File: src/rtl/apb_master_arb.sv
// apb_master_arb
// Two-requester APB master. Arbitrates two single-command requesters
// round-robin, runs the APB SETUP/ACCESS handshake with PREADY wait states
// and returns read data / error with a one-cycle completion pulse.
//
// Optional feature: define APB_ARB_TIMEOUT_EN to abort an ACCESS phase after
// TIMEOUT consecutive PREADY-low cycles. The abort completes with rsp_err=1
// and rsp_rdata=0. Without the macro, ACCESS waits for PREADY indefinitely.

module apb_master_arb #(
    parameter int ADDRW   = 32,
    parameter int DATAW   = 32,
    parameter int TIMEOUT = 16
) (
    input  logic             PCLK,
    input  logic             PRESETn,
    input  logic [1:0]       req,
    input  logic [ADDRW-1:0] req_addr0,
    input  logic [ADDRW-1:0] req_addr1,
    input  logic             req_write0,
    input  logic             req_write1,
    input  logic [DATAW-1:0] req_wdata0,
    input  logic [DATAW-1:0] req_wdata1,
    output logic [1:0]       done,
    output logic [DATAW-1:0] rsp_rdata,
    output logic             rsp_err,
    output logic [ADDRW-1:0] PADDR,
    output logic             PSEL,
    output logic             PENABLE,
    output logic             PWRITE,
    output logic [DATAW-1:0] PWDATA,
    input  logic             PREADY,
    input  logic [DATAW-1:0] PRDATA,
    input  logic             PSLVERR
);

    // A zero TIMEOUT would make the abort counter meaningless.
    if (TIMEOUT < 1) begin : g_timeout_range
        $error("apb_master_arb: TIMEOUT must be at least 1");
    end

    localparam logic [1:0] ST_IDLE   = 2'd0;
    localparam logic [1:0] ST_SETUP  = 2'd1;
    localparam logic [1:0] ST_ACCESS = 2'd2;
    localparam logic [1:0] ST_DONE   = 2'd3;

    logic [1:0]       state_r;
    logic [1:0]       state_s;
    logic             last_r;
    logic             last_s;
    logic             winner_r;
    logic             winner_s;
    logic             grant_s;
    logic [ADDRW-1:0] paddr_s;
    logic             psel_s;
    logic             penable_s;
    logic             pwrite_s;
    logic [DATAW-1:0] pwdata_s;
    logic [1:0]       done_s;
    logic [DATAW-1:0] rsp_rdata_s;
    logic             rsp_err_s;

`ifdef APB_ARB_TIMEOUT_EN
    localparam int              TMO_W    = $clog2(TIMEOUT + 1);
    localparam logic [TMO_W-1:0] TMO_LAST = TMO_W'(TIMEOUT - 1);
    localparam logic [TMO_W-1:0] TMO_ONE  = TMO_W'(1);

    logic [TMO_W-1:0] tmo_cnt_r;
    logic [TMO_W-1:0] tmo_cnt_s;
`endif

    // Round-robin pick: a lone requester wins, a tie goes to the one that was not granted last.
    always_comb begin
        grant_s = 1'b0;
        if (req[0] && req[1]) begin
            grant_s = ~last_r;
        end else if (req[1]) begin
            grant_s = 1'b1;
        end else begin
            grant_s = 1'b0;
        end
    end

    // Next-state and next-output computation for the transfer sequencer.
    always_comb begin
        state_s     = state_r;
        last_s      = last_r;
        winner_s    = winner_r;
        paddr_s     = PADDR;
        psel_s      = PSEL;
        penable_s   = PENABLE;
        pwrite_s    = PWRITE;
        pwdata_s    = PWDATA;
        done_s      = 2'b00;
        rsp_rdata_s = rsp_rdata;
        rsp_err_s   = rsp_err;
`ifdef APB_ARB_TIMEOUT_EN
        tmo_cnt_s   = tmo_cnt_r;
`endif
        case (state_r)
            ST_IDLE: begin
                if (req != 2'b00) begin
                    state_s   = ST_SETUP;
                    winner_s  = grant_s;
                    last_s    = grant_s;
                    psel_s    = 1'b1;
                    penable_s = 1'b0;
`ifdef APB_ARB_TIMEOUT_EN
                    tmo_cnt_s = {TMO_W{1'b0}};
`endif
                    if (grant_s) begin
                        paddr_s  = req_addr1;
                        pwrite_s = req_write1;
                        pwdata_s = req_wdata1;
                    end else begin
                        paddr_s  = req_addr0;
                        pwrite_s = req_write0;
                        pwdata_s = req_wdata0;
                    end
                end else begin
                    state_s = ST_IDLE;
                end
            end
            ST_SETUP: begin
                state_s   = ST_ACCESS;
                psel_s    = 1'b1;
                penable_s = 1'b1;
            end
            ST_ACCESS: begin
                if (PREADY) begin
                    state_s     = ST_DONE;
                    psel_s      = 1'b0;
                    penable_s   = 1'b0;
                    done_s      = winner_r ? 2'b10 : 2'b01;
                    rsp_err_s   = PSLVERR;
                    if (PWRITE) begin
                        rsp_rdata_s = {DATAW{1'b0}};
                    end else begin
                        rsp_rdata_s = PRDATA;
                    end
                end else begin
`ifdef APB_ARB_TIMEOUT_EN
                    // PREADY has priority, so the limit only matters when the slave is still stalling.
                    if (tmo_cnt_r == TMO_LAST) begin
                        state_s     = ST_DONE;
                        psel_s      = 1'b0;
                        penable_s   = 1'b0;
                        done_s      = winner_r ? 2'b10 : 2'b01;
                        rsp_err_s   = 1'b1;
                        rsp_rdata_s = {DATAW{1'b0}};
                    end else begin
                        state_s   = ST_ACCESS;
                        tmo_cnt_s = tmo_cnt_r + TMO_ONE;
                    end
`else
                    state_s = ST_ACCESS;
`endif
                end
            end
            ST_DONE: begin
                state_s = ST_IDLE;
                done_s  = 2'b00;
            end
            default: begin
                state_s   = ST_IDLE;
                psel_s    = 1'b0;
                penable_s = 1'b0;
                done_s    = 2'b00;
            end
        endcase
    end

    // State and registered bus/response outputs; reset aborts any transfer immediately.
    always_ff @(posedge PCLK or negedge PRESETn) begin
        if (!PRESETn) begin
            state_r   <= ST_IDLE;
            last_r    <= 1'b1;
            winner_r  <= 1'b0;
            PADDR     <= {ADDRW{1'b0}};
            PSEL      <= 1'b0;
            PENABLE   <= 1'b0;
            PWRITE    <= 1'b0;
            PWDATA    <= {DATAW{1'b0}};
            done      <= 2'b00;
            rsp_rdata <= {DATAW{1'b0}};
            rsp_err   <= 1'b0;
        end else begin
            state_r   <= state_s;
            last_r    <= last_s;
            winner_r  <= winner_s;
            PADDR     <= paddr_s;
            PSEL      <= psel_s;
            PENABLE   <= penable_s;
            PWRITE    <= pwrite_s;
            PWDATA    <= pwdata_s;
            done      <= done_s;
            rsp_rdata <= rsp_rdata_s;
            rsp_err   <= rsp_err_s;
        end
    end

`ifdef APB_ARB_TIMEOUT_EN
    // Consecutive PREADY-low ACCESS cycles of the current transfer.
    always_ff @(posedge PCLK or negedge PRESETn) begin
        if (!PRESETn) begin
            tmo_cnt_r <= {TMO_W{1'b0}};
        end else begin
            tmo_cnt_r <= tmo_cnt_s;
        end
    end
`endif

endmodule
File: config.mk
export PLATFORM = asap7
export DESIGN_NAME = apb_master_arb
export DESIGN_NICKNAME = d
export VERILOG_FILES = /design/src/rtl/apb_master_arb.sv
export SDC_FILE = /design/constraint.sdc
export NUM_CORES = 1
export LEC_CHECK = 0
export ABC_AREA = 1
export ABC_CLOCK_PERIOD_IN_PS = 260
export BUFFER_PORTS_ARGS = -buffer_cell BUFx2_ASAP7_75t_R
export CAP_MARGIN = 15
export CORE_ASPECT_RATIO = 0.5
export CORE_MARGIN = 1.5
export CORE_UTILIZATION = 40
export CORNER = TC
export CTS_CLUSTER_SIZE = 20
export DETAILED_ROUTE_END_ITERATION = 6
export PLACE_DENSITY = 0.7
export SETUP_SLACK_MARGIN = 5.0
export SLEW_MARGIN = 30
export SYNTH_ARGS = -nofsm -noshare
export SYNTH_HDL_FRONTEND = slang
export SYNTH_SLANG_ARGS = --single-unit
File: constraint.sdc
# times in ps, capacitances in fF
create_clock -name PCLK -period 260 [get_ports PCLK]
set_input_delay 39 -clock PCLK [delete_from_list [all_inputs] [get_ports PCLK]]
set_output_delay 39 -clock PCLK [all_outputs]
set_load 2 [all_outputs]
==> results by group <==
Run status
  • Status: complete, no violations

Route
  • Routed len/inst: 1.96 µm
  • Antenna Violating Nets Remaining: 0
  • DRT Pass-1 Iters: 4
  • Vias per inst: 6.13
  • DRC viols: 0
  • Initial drt markers: 132
  • Vias: 8597
  • WL final: 2.75 mm

Setup path
  • Top cell by count, worst path: OAI21x1
  • Worst-path cell chain: NAND2x2 -> BUFx12f -> OAI21x1 -> OAI21x1
  • Family with the most delay on the worst path: flip-flops
  • Worst path max stage delay: 80 ps
  • R2r endpoint: PWDATA[29]
  • CP Max Fanout: 65
  • Worst Path Buf+Inv: 1
  • Worst EP arrival: 305 ps
  • Crit path required time: 311 ps
  • Critical path startpoint category: register
  • Crit Path Class: reg2reg
  • R2r setup slk: 6 ps
  • Critical R2R Launch: state_r[1]
  • Reg2reg path depth: 4
  • Slowest-stage cell, CP: DFFASRHQNx1
  • Setup crit start: state_r[1]
  • Crit. End Element: register

GRT
  • Gr usage total: 9.65%
  • First-pass GRT wire length: 4.00 mm
  • Grt ovf: 0
  • Vias in the first global route: 8096
  • Pin count of the biggest net entering global routing: 67

STA
  • Final TNS setup: 0 ps
  • Slew @ Worst Pin: 143 ps
  • RSZ-0062 raised after global routing: false
  • Fmax: 3.94 GHz
  • Tcrit/Tclk final: 97.5%
  • Final setup fails: 0
  • Rel. slew slack: 55.3%
  • Shortest period the worst path allows: 254 ps
  • Max Slew Vio Count: 0
  • Layout Skew: 4.94 ps
  • Final setup margin: 6.39 ps
  • Final hold vios: 0
  • Hold_ws: 4.55 ps

Hold path
  • Hold_sp: req_addr0[24]
  • Hold Path Cell Cnt: 4
  • WHS Endpoint: PADDR[24]
  • Hold Crit Class: in2reg

Clocking
  • H-tree depth: 3
  • Clock Path Buffers: 2
  • CTS Buf Count: 9
  • Root Driver: BUFx4
  • CTS tree: done
  • Worst skew pair latency: 70 ps
  • CTS sink cnt: 106
  • Reg clk slew, reported paths: 31 ps

Synthesis
  • Count leader, synth: OAI21x1
  • Synthesis Warnings: 1
  • Mapped Area: 88.4 µm²
  • Netlist cell types: 15
  • Largest area contributor in the netlist: DFFASRHQNx1
  • Most used DFF post-synth: DFFASRHQNx1
  • Commonest cells post-synth: 230 x OAI21x1, 108 x INVx1, 106 x DFFASRHQNx1
  • Syn avg cell area: 0.139 µm²
  • Synth top area share: 45.5%
  • Ys async rst share: 100%
  • Sequential share of the synthesized area: 45.5%
  • Post-Syn Instances: 637
  • Yosys reg bits: 106
  • Ranking of synthesized cells by area: DFFASRHQNx1 45%, OAI21x1 30%, NAND2x1 6.8%, NOR2x1 6.8%, INVx1 5.3%

Placement
  • Input/output buffers: 269
  • Routability Congestion: 0.542
  • Dpl cells: 1059
  • HPWL reported at the end of detailed placement: 1.76 mm
  • Placed Area: 114 µm²
  • Dpl ws: 14.5 ps

Floorplan
  • Die Ht: 13.5 µm
  • Placement Rows: 38
  • I/O pins: 270
  • Die X: 24.0 µm
  • Core Footprint: 216 µm²
  • Initial Util: 41.0%
  • Die ar.: 324 µm²

Power and ir drop
  • PwrDens: 20900 nW/µm²
  • Pleak: 96.7 nW
  • Peak supply drop: 0.00825 V

Flow run
  • Max_cap viols: 0

Layout
  • Filler cells: 1052
  • Final std cells w/o fill: 1402
  • Finished Cell Area: 140 µm²
  • Final net count: 1489
  • Layout cell share with drive strength beyond 1: 47.8%
  • Area delta synth->final: 58.3%
  • ANT cells: 0
==> flip-flops by register name (all words and copies together), names as in the netlist <==
register   count
PADDR         32
PENABLE        1
PSEL           1
PWDATA        32
PWRITE         1
done           2
last_r         1
rsp_err        1
rsp_rdata     32
state_r        2
winner_r       1
==> report_power, final <==
part	leakage, nW	switching [mW]	internal [mW]	total, mW
sequential	17.9	0.0778	0.812	0.890
combinational	76.6	1.09	0.658	1.75
clock	2.21	0.165	0.114	0.279
==> layout by cell type, fill, tap and decap left out <==
cell type	instances
BUFx4	9
AOI21x1	3
BUFx6f	8
NAND2x1	68
NOR2x1	69
BUFx3	7
BUFx24	1
BUFx12f	1
NAND2x2	2
NOR2x2	1
OAI21x1	230
AND3x1	1
INVx1	107
INVx5	1
TIEHIx1	106
BUFx4f	1
AO21x1	2
INVx3	3
BUFx2	594
DFFASRHQNx1	106
BUFx8	3
BUFx10	3
==> layer usage <==
metal  wire length [µm]  vias to the layer above  part of all wire [%]  track usage [%]
M6                    0                        2                     0           0.0185
M7                    3                        -                  0.11            0.108
M2                  800                     4518                    29             17.9
M3                 1430                      572                    52             20.2
M1                    -                     3257                     -                -
M4                  241                      246                   8.8             3.87
M5                  273                        2                   9.9             5.43
==> tightest hold or removal path: stages <==
cell,delay [ps]
BUFx2,15
BUFx2,18
OAI21x1,12
OAI21x1,10
==> stage by stage <==
step,utilization (%),power [mW]
finish,64.9,2.92
global route,64.9,3.04
CTS,61.0,2.88
detailed placement,52.9,2.55
global placement,52.9,2.54
floorplan,-,2.11
==> kinds of logic after synthesis <==
group	after synthesis	synth area share, %
buffers and inverters	154	9.42
AOI/OAI and AO/OA	235	31.0
DFF	106	45.5
other	1	0.0495
and+or+nand+nor	141	14.1
==> worst max-delay path by stage <==
stage                     cells past startpoint  slack (ps)    endpoint
after global routing                          5           6  PWDATA[26]
after detailed placement                      5          14     rsp_err
after global placement                        6          18     rsp_err
final                                         4           6  PWDATA[29]
after floorplan                               5          27    winner_r
after CTS                                     5          10    winner_r
==> final cells by class <==
| type | instances | area [µm²] | share of cell area (%) |
|---|---|---|---|
| Clock buffer | 13 | 1.55 | 1.11 |
| Clock inverter | 3 | 0.248 | 0.177 |
| Inverter | 108 | 4.75 | 3.40 |
| Multi-Input combinational cell | 376 | 39.9 | 28.5 |
| Sequential cell | 106 | 40.2 | 28.7 |
| Tap cell | 76 | 2.22 | 1.58 |
| Tie cell | 106 | 4.64 | 3.32 |
| Timing Repair Buffer | 614 | 46.4 | 33.2 |
==> timing repair <==
item	4_1_cts	5_1_grt
gates resized for setup	0	4
setup buffers	0	2
endpoints found under the hold margin	114	64
endpoints found under the setup margin	0	36
hold buffers	216	109
No activity file was read; power rests on OpenSTA's default activity.
